[config.mk]
export PLATFORM = asap7
export DESIGN_NAME = phy_rx_deserializer
export DESIGN_NICKNAME = d
export VERILOG_FILES = /design/src/rtl/phy_pkg.sv /design/src/rtl/phy_rx_window.sv /design/src/rtl/phy_rx_deserializer.sv
export SDC_FILE = /design/constraint.sdc
export NUM_CORES = 1
export LEC_CHECK = 0
export ABC_AREA = 1
export BUFFER_PORTS_ARGS = -buffer_cell BUFx4_ASAP7_75t_R
export CAP_MARGIN = 20
export CORE_MARGIN = 2
export CORE_UTILIZATION = 63
export CORNER = WC
export DETAILED_ROUTE_END_ITERATION = 10
export PLACE_DENSITY = 0.85
export SETUP_SLACK_MARGIN = 10.0
export SKIP_LAST_GASP = 1
export SLEW_MARGIN = 15
export SYNTH_ARGS = -nofsm -noshare
export SYNTH_HDL_FRONTEND = slang
export SYNTH_SLANG_ARGS = --single-unit
[constraint.sdc]
# times in ps, capacitances in fF
create_clock -name clk_32f -period 568 [get_ports clk_32f]
set_clock_uncertainty 15 [all_clocks]
set_input_delay 56.8 -clock clk_32f [delete_from_list [all_inputs] [get_ports clk_32f]]
set_output_delay 56.8 -clock clk_32f [all_outputs]
set_load 2 [all_outputs]
[src/rtl/phy_pkg.sv]
// Shared PHY definitions: character defaults, byte width and receiver state encoding.
package phy_pkg;

  localparam int PHY_BYTE_W = 8;

  localparam logic [PHY_BYTE_W-1:0] PHY_COMMA = 8'hBC;
  localparam logic [PHY_BYTE_W-1:0] PHY_IDLE  = 8'h7C;

  typedef enum logic [1:0] {
    SEARCH,
    ALIGN,
    LOCKED
  } rx_state_t;

  // Fill characters carry no payload and are never delivered as data.
  function automatic logic is_fill_byte(input logic [PHY_BYTE_W-1:0] b,
                                        input logic [PHY_BYTE_W-1:0] comma,
                                        input logic [PHY_BYTE_W-1:0] idle);
    return (b == comma) || (b == idle);
  endfunction

endpackage

[src/rtl/phy_rx_window.sv]
// Receive shift window and bit counter for one lane; exposes the next window,
// the COMMA match on it and the byte-boundary strobe.
module phy_rx_window
  import phy_pkg::*;
#(
  parameter logic [PHY_BYTE_W-1:0] COMMA = PHY_COMMA
) (
  input  logic                  clk_32f,
  input  logic                  reset,
  input  logic                  data_in,
  input  logic                  realign,
  output logic [PHY_BYTE_W-1:0] win_next,
  output logic                  comma_hit,
  output logic                  boundary
);

  logic [PHY_BYTE_W-1:0] win;
  logic [2:0]            bcnt;

  assign win_next  = {win[PHY_BYTE_W-2:0], data_in};
  assign comma_hit = (win_next == COMMA);
  assign boundary  = (bcnt == 3'd7);

  // Realign pins the byte phase so the next boundary falls 8 bits after the match.
  always_ff @(posedge clk_32f) begin
    if (reset) begin
      win  <= '0;
      bcnt <= 3'd0;
    end else begin
      win  <= win_next;
      bcnt <= realign ? 3'd0 : bcnt + 3'd1;
    end
  end

endmodule

[src/rtl/phy_rx_deserializer.sv]
// Per-lane serial-to-parallel receiver: COMMA alignment, lock and byte delivery.
// Optional loss-of-sync monitor is built when PHY_RX_LOS_EN is defined.
module phy_rx_deserializer
  import phy_pkg::*;
#(
  parameter logic [PHY_BYTE_W-1:0] COMMA      = PHY_COMMA,
  parameter logic [PHY_BYTE_W-1:0] IDLE       = PHY_IDLE,
  parameter int                    LOCK_COUNT = 4,
  parameter int                    LOS_BYTES  = 16
) (
  input  logic                  clk_32f,
  input  logic                  reset,
  input  logic                  data_in,
  output logic [PHY_BYTE_W-1:0] data_out,
  output logic                  valid_out,
  output logic                  active,
  output logic                  byte_tick
);

  localparam logic [3:0] LOCK_LAST = 4'(LOCK_COUNT - 1);

  rx_state_t             state;
  logic [3:0]            lock_cnt;
  logic [PHY_BYTE_W-1:0] win_next;
  logic                  comma_hit;
  logic                  boundary;
  logic                  realign;
  logic                  los_hit;

  assign realign = (state == SEARCH) && comma_hit;

  phy_rx_window #(
    .COMMA(COMMA)
  ) u_window (
    .clk_32f  (clk_32f),
    .reset    (reset),
    .data_in  (data_in),
    .realign  (realign),
    .win_next (win_next),
    .comma_hit(comma_hit),
    .boundary (boundary)
  );

`ifdef PHY_RX_LOS_EN
  localparam logic [7:0] LOS_LAST = 8'(LOS_BYTES - 1);

  logic [7:0] los_cnt;

  assign los_hit = (state == LOCKED) && boundary && !comma_hit && (los_cnt == LOS_LAST);

  // Counts locked byte boundaries since the most recent COMMA.
  always_ff @(posedge clk_32f) begin
    if (reset) begin
      los_cnt <= 8'd0;
    end else if (state != LOCKED) begin
      los_cnt <= 8'd0;
    end else if (boundary) begin
      los_cnt <= (comma_hit || los_hit) ? 8'd0 : los_cnt + 8'd1;
    end
  end
`else
  // Without the monitor a locked lane stays locked; LOS_BYTES is inert here.
  assign los_hit = (LOS_BYTES == 0);
`endif

  always_ff @(posedge clk_32f) begin
    if (reset) begin
      state     <= SEARCH;
      lock_cnt  <= 4'd0;
      data_out  <= '0;
      valid_out <= 1'b0;
      active    <= 1'b0;
      byte_tick <= 1'b0;
    end else begin
      byte_tick <= 1'b0;
      case (state)
        SEARCH: begin
          if (comma_hit) begin
            lock_cnt <= 4'd1;
            if (LOCK_COUNT == 1) begin
              state  <= LOCKED;
              active <= 1'b1;
            end else begin
              state <= ALIGN;
            end
          end
        end
        ALIGN: begin
          if (boundary) begin
            if (comma_hit) begin
              lock_cnt <= lock_cnt + 4'd1;
              if (lock_cnt == LOCK_LAST) begin
                state  <= LOCKED;
                active <= 1'b1;
              end
            end else begin
              state    <= SEARCH;
              lock_cnt <= 4'd0;
            end
          end
        end
        LOCKED: begin
          if (boundary) begin
            byte_tick <= 1'b1;
            if (los_hit) begin
              state     <= SEARCH;
              lock_cnt  <= 4'd0;
              active    <= 1'b0;
              valid_out <= 1'b0;
            end else if (is_fill_byte(win_next, COMMA, IDLE)) begin
              valid_out <= 1'b0;
            end else begin
              data_out  <= win_next;
              valid_out <= 1'b1;
            end
          end
        end
        default: begin
          state    <= SEARCH;
          lock_cnt <= 4'd0;
        end
      endcase
    end
  end

endmodule

==> results of run 1 <==
per-stage QoR:
stage | utilization [%] | cell area, µm² | std cells
floorplan | - | 21.3 | 164
global placement | 75.2 | 23.3 | 213
detailed placement | 75.2 | 23.3 | 213
CTS | 76.7 | 23.7 | 219
global route | 77.6 | 24.0 | 221
finish | 77.6 | 24.0 | 221
cell type report:
type / instances / share of cell area [%]
multi-input cells: 103 / 47.7
flip-flops and latches: 27 / 32.8
repair buffers: 17 / 7.36
inverters: 30 / 6.08
well taps: 40 / 4.86
clock buffers: 4 / 1.22
cells in the mapped netlist, drive strengths merged:
cell    count
NOR2       33
INV        30
DFFHQN     27
NAND2      20
OAI21      16
AND2       12
AOI21       9
BUF         4
NAND3       4
NOR3        2
XNOR2       2
XOR2        2
AND3        1
AND4        1
OA21        1
metal layers:
metal | share of wire [%] | global-route usage (%) | vias to the layer above | wire length (µm)
M7 | 0 | 0 | - | 0
M6 | 0 | 0 | 0 | 0
M5 | 2.5 | 1.31 | 0 | 7
M4 | 5.1 | 1.45 | 12 | 14
M3 | 51 | 7.99 | 39 | 141
M2 | 41 | 7.99 | 607 | 114
M1 | - | - | 526 | -
worst paths after layout:
path / to / slack (ps) / cells past startpoint
worst min-delay path: active$_SDFFE_PP0P_ / 20 / 3
worst max-delay path: data_out[7]$_SDFFE_PP0P_ / 151 / 7
worst max register to register: data_out[7]$_SDFFE_PP0P_ / 151 / 7
worst min register to register: active$_SDFFE_PP0P_ / 66 / 1
power by group:
part	switching [µW]	internal, µW
clock	12.3	5.61
combinational	3.09	2.01
sequential	0.862	44.6
worst register-to-register path, stage by stage (launching register included):
cell	delay [ps]
DFFHQNx1	118
INVx3	28
NAND2x2	18
NOR2x2	26
NAND2x1	19
OAI21x1	101
OAI21x1	51
NOR2x2	19
cells by family (layout without fill, tap and decap cells):
logic type / count (synthesis) / in the layout / share of synthesized area [%]
flip-flops: 27 / 27 / 37.0
buffers and inverters: 34 / 51 / 9.25
AND/OR/NAND/NOR: 73 / 73 / 36.5
XOR/XNOR: 4 / 4 / 3.02
AO/OA/AOI/OAI: 26 / 26 / 14.2
registers in the layout, indices dropped and copies added (netlist names):
register / flops
active: 1
byte_tick: 1
data_out: 8
lock_cnt: 4
state: 2
u_window.bcnt: 3
u_window.win: 7
valid_out: 1
==> flow_metrics.py, run 1 <==
metrics = {
    "sta": {
        "worst_pin_slew_ps": 212,
        "setup_viol": 0,
        "maxSlewHeadroom_pct": 33.7,
        "grt_setup_unrepaired": "no",
        "setup_ws_ps": 151,
        "period_needed_ps": 417,
        "clock.fmax_ghz": 2.40,
        "fin_crit_sh_pct": 73.3,
        "finalHoldViolCount": 0,
        "finalSetupTns_ps": 0,
        "slew_viol_final": 0,
        "fin_hold_ws_ps": 20.5,
    },
    "min_path": {
        "hp-start": "reset",
        "min_path_type": "in2reg",
    },
    "drt": {
        "dr_total_vias": 1184,
        "routed_wl_um": 277,
        "drt_iter0_markers": 10,
        "routed_via_density": 5.36,
        "drc": 0,
        "dr.pass1.iters": 2,
        "wl_per_cell_um": 1.25,
        "ant_nets": 0,
    },
    "worst_setup_path": {
        "critPathTopFamily": "compound AO/OA/AOI/OAI gates",
        "path_max_fanout": 17,
        "setup.worst_path.class": "reg2reg",
        "slowest_stage": "DFFHQNx1",
        "critical-path-max-stage-delay_ps": 118,
        "endpoint_kind": "register",
        "arrival_ps": 454,
        "worstSetupStartpoint": "u_window.win[2]$_SDFF_PP0_",
        "required_ps": 606,
        "crit_chain": "INVx3 > NAND2x2 > NOR2x2 > NAND2x1 > OAI21x1 > OAI21x1 > NOR2x2",
        "startpoint_type": "register",
        "r2r-start": "u_window.win[2]$_SDFF_PP0_",
        "path_buf_inv": 1,
    },
    "clock_tree": {
        "clk_pin_slew_ps": 67,
        "root_buffer": "BUFx2",
        "cts_hold_buffers": 2,
        "cts_sinks": 27,
        "ctsResizeCount": 0,
        "postCtsSetupBuffers": 0,
        "cts_buffers": 3,
        "cts_max_level": 1,
        "tritoncts": "done",
        "clock_path_buffers": 2,
        "clk_latency_ps": 75,
    },
    "die": {
        "die_height_um": 9.81,
        "start_util_pct": 68.8,
        "die_w_um": 9.81,
        "core_um2": 30.9,
        "die_area_um2": 96.2,
        "ios": 14,
        "rows": 20,
    },
    "cells_and_area": {
        "layout.cells.most_common_list": "DFFHQNx1, INVx1, NOR2x1, NAND2x1, OAI21x1",
        "areaGrowthSynthToFinish_pct": 12.7,
        "seq_area_um2": 7.87,
        "multi_input_area_um2": 11.4,
        "diodes": 0,
        "layout-drive-gt1-share_pct": 32.6,
        "nets": 185,
        "fill_cells": 165,
        "layout_commonest_cell": "DFFHQNx1",
    },
    "pwr": {
        "power_density_nw_per_um2": 2870,
        "ir_worst_vdd_v": 0.00207,
        "finalPower_uw": 68.8,
        "leakage_uw": 0.318,
    },
    "yosys": {
        "synth_cell_types": 24,
        "ys_seq_elements": 27,
        "synth_top_cell_by_area": "DFFHQNx1",
        "netlist.area_leader.share_pct": 37.0,
        "synth_nets": 167,
        "syn_area_um2": 21.3,
        "synthTopCellsByArea": "DFFHQNx1, NOR2x1, OAI21x1",
        "ys_seq_area_share_pct": 37.0,
        "syn_area_per_cell_um2": 0.130,
        "ys_warn_count": 1,
        "syn_inst": 164,
    },
    "placed_design": {
        "dp_hpwl_um": 232,
        "numPortBuffers": 13,
        "routabilityCongestion": 0.490,
        "detailedPlace.worstSlack_ps": 160,
    },
    "job": {
        "maxCapViolations": 0,
    },
    "grt": {
        "grt_use_total_pct": 3.88,
        "grt_pass1_wl_um": 510,
        "grt_pass1_vias": 1246,
        "grt_overflow": 0,
        "grt_max_degree": 18,
    },
    "status": {
        "outcome": "finished clean",
    },
}
Note: power is estimated with default switching activity, not from simulation.
==> inputs of run 2 (changes only) <==
--- a/config.mk
+++ b/config.mk
@@ -9,10 +9,10 @@
 export BUFFER_PORTS_ARGS = -buffer_cell BUFx4_ASAP7_75t_R
 export CAP_MARGIN = 20
 export CORE_MARGIN = 2
-export CORE_UTILIZATION = 63
+export CORE_UTILIZATION = 59
 export CORNER = WC
 export DETAILED_ROUTE_END_ITERATION = 10
-export PLACE_DENSITY = 0.85
+export PLACE_DENSITY = 0.81
 export SETUP_SLACK_MARGIN = 10.0
 export SKIP_LAST_GASP = 1
 export SLEW_MARGIN = 15
==> constraint.sdc (replaced) <==
# times in ps, capacitances in fF
create_clock -name clk_32f -period 400 [get_ports clk_32f]
set_clock_uncertainty 15 [all_clocks]
set_input_delay 40 -clock clk_32f [delete_from_list [all_inputs] [get_ports clk_32f]]
set_output_delay 40 -clock clk_32f [all_outputs]
set_load 2 [all_outputs]
==> run 2 against run 1 <==
  * First-iteration DRC count grew to 2.5 times the previous value
  * Sequential power is 41% higher
  * Largest cell class unchanged
  * Final cell count is 5.4% higher
  * Non-clock buffer count is 10 higher
  * Register-to-register slack worse by 120 ps
==> flow_metrics.py, run 2 (synthesized netlist as in run 1, its figures left out) <==
metrics = {
    "status": {
        "outcome": "finished clean",
    },
    "worst_setup_path": {
        "crit_chain": "NOR2x1 > NAND2x1 > NOR2x1 > AOI21x1 > NOR2x1 > AOI21x1",
        "endpoint_kind": "register",
        "arrival_ps": 409,
        "startpoint_type": "register",
        "r2r-start": "u_window.win[3]$_SDFF_PP0_",
        "critical-path-max-stage-delay_ps": 108,
        "worst_path_most_repeated_cell": "NOR2x1",
        "required_ps": 442,
        "setup.worst_path.class": "reg2reg",
        "path_max_fanout": 5,
        "slowest_stage": "DFFHQNx1",
        "worstSetupStartpoint": "u_window.win[3]$_SDFF_PP0_",
    },
    "cells_and_area": {
        "layout.cells.most_common_list": "DFFHQNx1, INVx1, NOR2x1, NAND2x1, OAI21x1",
        "largest_reg_flops": 8,
        "fin_area_um2": 24.9,
        "nets": 195,
        "top_register": "data_out",
        "layout-drive-gt1-share_pct": 36.1,
        "areaGrowthSynthToFinish_pct": 17.2,
        "layout_commonest_cell": "DFFHQNx1",
        "fin_util_pct": 74.0,
        "diodes": 0,
        "top_regs": "data_out x8, u_window.win x7, lock_cnt x4",
    },
    "drt": {
        "routed_via_density": 5.29,
        "drc": 0,
        "ant_nets": 0,
        "dr_total_vias": 1233,
        "dr.pass1.iters": 4,
        "wl_per_cell_um": 1.30,
        "drt_iter0_markers": 25,
        "routed_wl_um": 302,
    },
    "placed_design": {
        "detailedPlace.worstSlack_ps": -6.19,
        "numPortBuffers": 13,
        "detailed_place.area_um2": 23.6,
        "routabilityCongestion": 0.475,
        "dp_hpwl_um": 248,
    },
    "clock_tree": {
        "cts_max_level": 1,
        "ctsResizeCount": 0,
        "clock_path_buffers": 2,
        "root_buffer": "BUFx2",
        "cts_sinks": 27,
        "tritoncts": "done",
        "clk_pin_slew_ps": 71,
        "cts_buffers": 3,
        "clk_latency_ps": 78,
    },
    "die": {
        "die_w_um": 10.0,
        "start_util_pct": 63.2,
        "ios": 14,
        "die_area_um2": 100,
        "core_um2": 33.7,
        "die_height_um": 10.0,
        "rows": 21,
    },
    "grt": {
        "grt_pass1_wl_um": 517,
        "grt_max_degree": 16,
        "grt_overflow": 0,
        "grt_use_total_pct": 3.92,
        "grt_pass1_vias": 1223,
    },
    "pwr": {
        "power_density_nw_per_um2": 4250,
        "leakage_uw": 0.339,
        "finalPower_uw": 106,
        "ir_worst_vdd_v": 0.00180,
    },
    "sta": {
        "period_needed_ps": 367,
        "slew_viol_final": 0,
        "fin_crit_sh_pct": 91.7,
        "finalSetupTns_ps": 0,
        "clock.fmax_ghz": 2.73,
        "grt_setup_unrepaired": "no",
        "setup_viol": 0,
        "maxSlewHeadroom_pct": 70.1,
        "setup_ws_ps": 33.3,
        "finalHoldViolCount": 0,
        "worst_pin_slew_ps": 95.6,
    },
    "min_path": {
        "hp-start": "data_in",
        "min_path_type": "in2reg",
    },
    "job": {
        "maxCapViolations": 0,
    },
}
run 2: final cells by class:
class,count,area (µm²)
inverter,30,1.46
sequential,27,7.87
multi-input combinational,103,11.4
timing repair buffer,27,2.52
tap,42,1.22
fill,180,8.75
clock buffer,4,0.423
run 2: per-layer routing:
metal | wire length (µm) | track usage (%) | vias to the layer above | share of wire (%)
M1 | - | - | 546 | -
M2 | 120 | 7.79 | 648 | 40
M3 | 160 | 8.48 | 27 | 53
M4 | 15 | 1.55 | 12 | 5.0
M5 | 6 | 1.05 | 0 | 2.0
M6 | 0 | 0 | 0 | 0
M7 | 0 | 0 | - | 0
run 2: critical path: cells and delay by family, from the launching register on:
kind,cells,cell delay (ps)
flip-flops,1,108
AO/OA/AOI/OAI,2,79
AND/OR/NAND/NOR,4,143
run 2: per-stage QoR:
stage	hold slack, ps	instances
floorplan	19.8	164
global placement	63.7	219
detailed placement	64.7	219
CTS	1.85	228
global route	11.8	233
finish	15.8	233
run 2: what timing repair did:
action / in CTS / in global routing
hold endpoints to repair: 13 / 2
pin swaps: 1 / 1
setup endpoints to repair: 8 / 1
hold buffers: 3 / 1
setup buffers: 2 / 4
gates cloned: 0 / 0
run 2: final timing paths:
| kind | cells after the start | endpoint | slack [ps] |
|---|---|---|---|
| hold / removal | 4 | data_out[0]$_SDFFE_PP0P_ | 16 |
| setup reg to reg | 6 | state[0]$_SDFFE_PP0P_ | 33 |
| hold reg to reg | 1 | active$_SDFFE_PP0P_ | 62 |
| setup / recovery | 6 | state[0]$_SDFFE_PP0P_ | 33 |
run 2: power by group:
part / leakage (µW) / total (µW) / switching, µW / internal (µW)
logic: 0.262 / 8.11 / 4.75 / 3.10
registers: 0.0692 / 64.5 / 0.983 / 63.4
clock network: 0.00707 / 33.3 / 18.9 / 14.4
==> inputs of run 3 (changes only) <==
--- a/config.mk
+++ b/config.mk
@@ -5,14 +5,15 @@
 export SDC_FILE = /design/constraint.sdc
 export NUM_CORES = 1
 export LEC_CHECK = 0
-export ABC_AREA = 1
 export BUFFER_PORTS_ARGS = -buffer_cell BUFx4_ASAP7_75t_R
 export CAP_MARGIN = 20
+export CELL_PAD_IN_SITES_DETAIL_PLACEMENT = 0
+export CELL_PAD_IN_SITES_GLOBAL_PLACEMENT = 1
 export CORE_MARGIN = 2
-export CORE_UTILIZATION = 59
+export CORE_UTILIZATION = 46
 export CORNER = WC
 export DETAILED_ROUTE_END_ITERATION = 10
-export PLACE_DENSITY = 0.81
+export PLACE_DENSITY_LB_ADDON = 0.1
 export SETUP_SLACK_MARGIN = 10.0
 export SKIP_LAST_GASP = 1
 export SLEW_MARGIN = 15
==> run 3 against run 2 <==
  * Utilization decreased by 16 points
  * Clock power increased by 38%
  * Power rose by 10%
  * Via count fell by 4.5%
  * Sequential power about the same
  * Cell area is 8.3% lower
  * Routed wire length is 1.3% higher
  * Global-route usage decreased by 0.65 points
  * Flip-flop and latch count did not move
  * Combinational power down 17%
  * Worst setup slack got worse by 20 ps
==> flow_metrics.py, run 3 <==
metrics = {
    "drt": {
        "drc": 0,
        "dr.pass1.iters": 2,
        "drt_iter0_markers": 16,
        "dr_total_vias": 1178,
        "routed_via_density": 5.38,
        "wl_per_cell_um": 1.40,
        "routed_wl_um": 306,
        "ant_nets": 0,
    },
    "clock_tree": {
        "cts_max_level": 1,
        "clk_pin_slew_ps": 79,
        "clk_latency_ps": 79,
        "root_buffer": "BUFx2",
        "cts_buffers": 3,
        "cts_sinks": 27,
        "clock_path_buffers": 2,
        "tritoncts": "done",
    },
    "die": {
        "ios": 14,
        "die_height_um": 10.4,
        "start_util_pct": 47.6,
        "rows": 23,
        "core_um2": 39.2,
        "die_w_um": 10.4,
        "die_area_um2": 108,
    },
    "worst_setup_path": {
        "critical-path-max-stage-delay_ps": 96,
        "r2r_slack_ps": 13,
        "slowest_stage": "DFFHQNx1",
        "critPathCapture": "data_out[2]$_SDFFE_PP0P_",
        "arrival_ps": 432,
        "startpoint_type": "register",
        "endpoint_kind": "register",
        "required_ps": 445,
        "setup.worst_path.class": "reg2reg",
        "path_max_fanout": 8,
        "reg2reg_depth": 6,
        "worstSetupStartpoint": "u_window.bcnt[2]$_SDFF_PP0_",
        "r2r-start": "u_window.bcnt[2]$_SDFF_PP0_",
        "crit_chain": "OR3x2 > OR3x1 > AO21x1 > BUFx6f > NAND2x1 > OA211x2",
        "worstReg2RegEnd": "data_out[2]$_SDFFE_PP0P_",
    },
    "yosys": {
        "syn_area_per_cell_um2": 0.132,
        "synth_most_common_cell": "DFFHQNx1",
        "ys_seq_area_share_pct": 42.2,
        "ys.flop_type": "DFFHQNx1",
        "synthTopCellsByArea": "DFFHQNx1, BUFx6f, INVx1",
        "syn_inst": 141,
        "syn_area_um2": 18.7,
        "synthTopCellsByCount": "DFFHQNx1, INVx1, NAND2x1, NOR2x1",
        "ys_seq_elements": 27,
        "ys_warn_count": 1,
        "synth_top_cell_by_area": "DFFHQNx1",
        "synth_nets": 144,
        "synthArstFlopShare_pct": 0,
        "netlist.area_leader.share_pct": 42.2,
        "synth_cell_types": 26,
    },
    "sta": {
        "setup_viol": 0,
        "finalHoldViolCount": 0,
        "maxSlewHeadroom_pct": 67.9,
        "fin_hold_ws_ps": 23.2,
        "fin_crit_sh_pct": 96.7,
        "finalSetupTns_ps": 0,
        "period_needed_ps": 387,
        "clock.fmax_ghz": 2.58,
        "worst_pin_slew_ps": 103,
        "grt_setup_unrepaired": "yes",
        "slew_viol_final": 0,
        "setup_ws_ps": 13.1,
    },
    "grt": {
        "grt_pass1_vias": 1077,
        "busiest_layer": "M2",
        "grt_max_degree": 18,
        "grt_use_m4_pct": 1.14,
        "grt_pass1_wl_um": 479,
        "grt_use_total_pct": 3.27,
        "use_m3_pct": 6.25,
        "grt_overflow": 0,
        "use_m2_pct": 7.62,
    },
    "cells_and_area": {
        "layout.cells.most_common_list": "BUFx2, DFFHQNx1, INVx1, BUFx4, NOR2x1",
        "layout.cells.non_filler": 219,
        "largest_reg_flops": 8,
        "fill_cells": 224,
        "areaGrowthSynthToFinish_pct": 22.4,
        "nets": 177,
        "layout-drive-gt1-share_pct": 42.2,
        "top_register": "data_out",
        "layout_commonest_cell": "BUFx2",
        "top_regs": "data_out x8, u_window.win x7, lock_cnt x4",
        "diodes": 0,
    },
    "placed_design": {
        "detailedPlace.worstSlack_ps": -4.48,
        "placedCellCount": 196,
        "dp_hpwl_um": 211,
        "numPortBuffers": 13,
        "routabilityCongestion": 0.497,
    },
    "pwr": {
        "power_density_nw_per_um2": 5110,
        "finalPower_uw": 117,
        "leakage_uw": 0.334,
        "ir_worst_vdd_v": 0.00204,
    },
    "min_path": {
        "min_path_type": "in2reg",
    },
    "status": {
        "outcome": "finished clean",
    },
    "job": {
        "maxCapViolations": 0,
    },
}
## run 3: changes by cell type after synthesis, sizes merged, moves of 2 or more
| cell | previous run | this run |
|---|---|---|
| NAND2 | 20 | 12 |
| NOR2 | 33 | 11 |
| OAI21 | 16 | 2 |
| XNOR2 | 2 | 0 |
| NAND3 | 4 | 1 |
| AND2 | 12 | 5 |
| AND5 | 0 | 3 |
| BUF | 4 | 16 |
| AO21 | 0 | 9 |
| OA211 | 0 | 9 |
| AOI21 | 9 | 6 |
| OR3 | 0 | 5 |
| INV | 30 | 24 |
## run 3: worst min path at each step
stage | cells past startpoint | endpoint | slack, ps | startpoint
after floorplan | 1 | u_window.win[0]$_SDFF_PP0_ | 36 | data_in
after global placement | 1 | active$_SDFFE_PP0P_ | 64 | active$_SDFFE_PP0P_
after detailed placement | 1 | u_window.win[4]$_SDFF_PP0_ | 65 | u_window.win[3]$_SDFF_PP0_
after CTS | 3 | lock_cnt[3]$_SDFFE_PP0P_ | 3 | reset
after global routing | 4 | active$_SDFFE_PP0P_ | 23 | reset
final | 4 | active$_SDFFE_PP0P_ | 23 | reset
## run 3: per-stage QoR
stage,area (µm²),util [%]
floorplan,18.7,-
global placement,20.3,51.8
detailed placement,20.3,51.8
CTS,21.4,54.6
global route,22.9,58.3
finish,22.9,58.3
## run 3: critical path: cells and delay by family (launching register included)
| kind | cells | cell delay [ps] |
|---|---|---|
| simple gates | 3 | 135 |
| flops | 1 | 96 |
| compound gates | 2 | 82 |
| buf+inv | 1 | 38 |
## run 3: final cells by class
cell class / count / area [µm²] / share of cell area, %
Timing Repair Buffer: 44 / 3.91 / 17.1
Sequential cell: 27 / 7.87 / 34.4
Multi-Input combinational cell: 74 / 8.02 / 35.1
Clock buffer: 4 / 0.656 / 2.87
Tap cell: 46 / 1.34 / 5.87
Inverter: 24 / 1.06 / 4.66
## run 3: where the power goes
| group | internal, µW | leakage [µW] | total, µW | switching [µW] |
|---|---|---|---|---|
| clock network | 25.8 | 0.0127 | 45.9 | 20.1 |
| registers | 63.6 | 0.0692 | 64.2 | 0.531 |
| logic | 3.51 | 0.252 | 6.75 | 2.99 |
| total | 92.9 | 0.334 | 117 | 23.6 |
## run 3: cell families after synthesis
kind of cell / after synthesis / share of synthesized area, %
and+or+nand+nor: 44 / 23.2
xor gates and xnor gates: 2 / 1.72
buffers and inverters: 40 / 16.5
AOI/OAI and AO/OA: 28 / 16.5
DFF: 27 / 42.2
## run 3: layer usage
layer / vias to the layer above / wire length (µm)
M1: 509 / -
M2: 620 / 134
M3: 40 / 146
M4: 9 / 20
M5: 0 / 5
M6: 0 / 0
M7: - / 0
## run 3: timing repair
action | in CTS | in global routing
endpoints found under the hold margin | 13 | 2
setup endpoints to repair | 12 | 11
pin swaps | 1 | 6
hold buffers | 2 | 2
gates resized for setup | 1 | 7
cloned | 0 | 1
setup buffers | 4 | 10
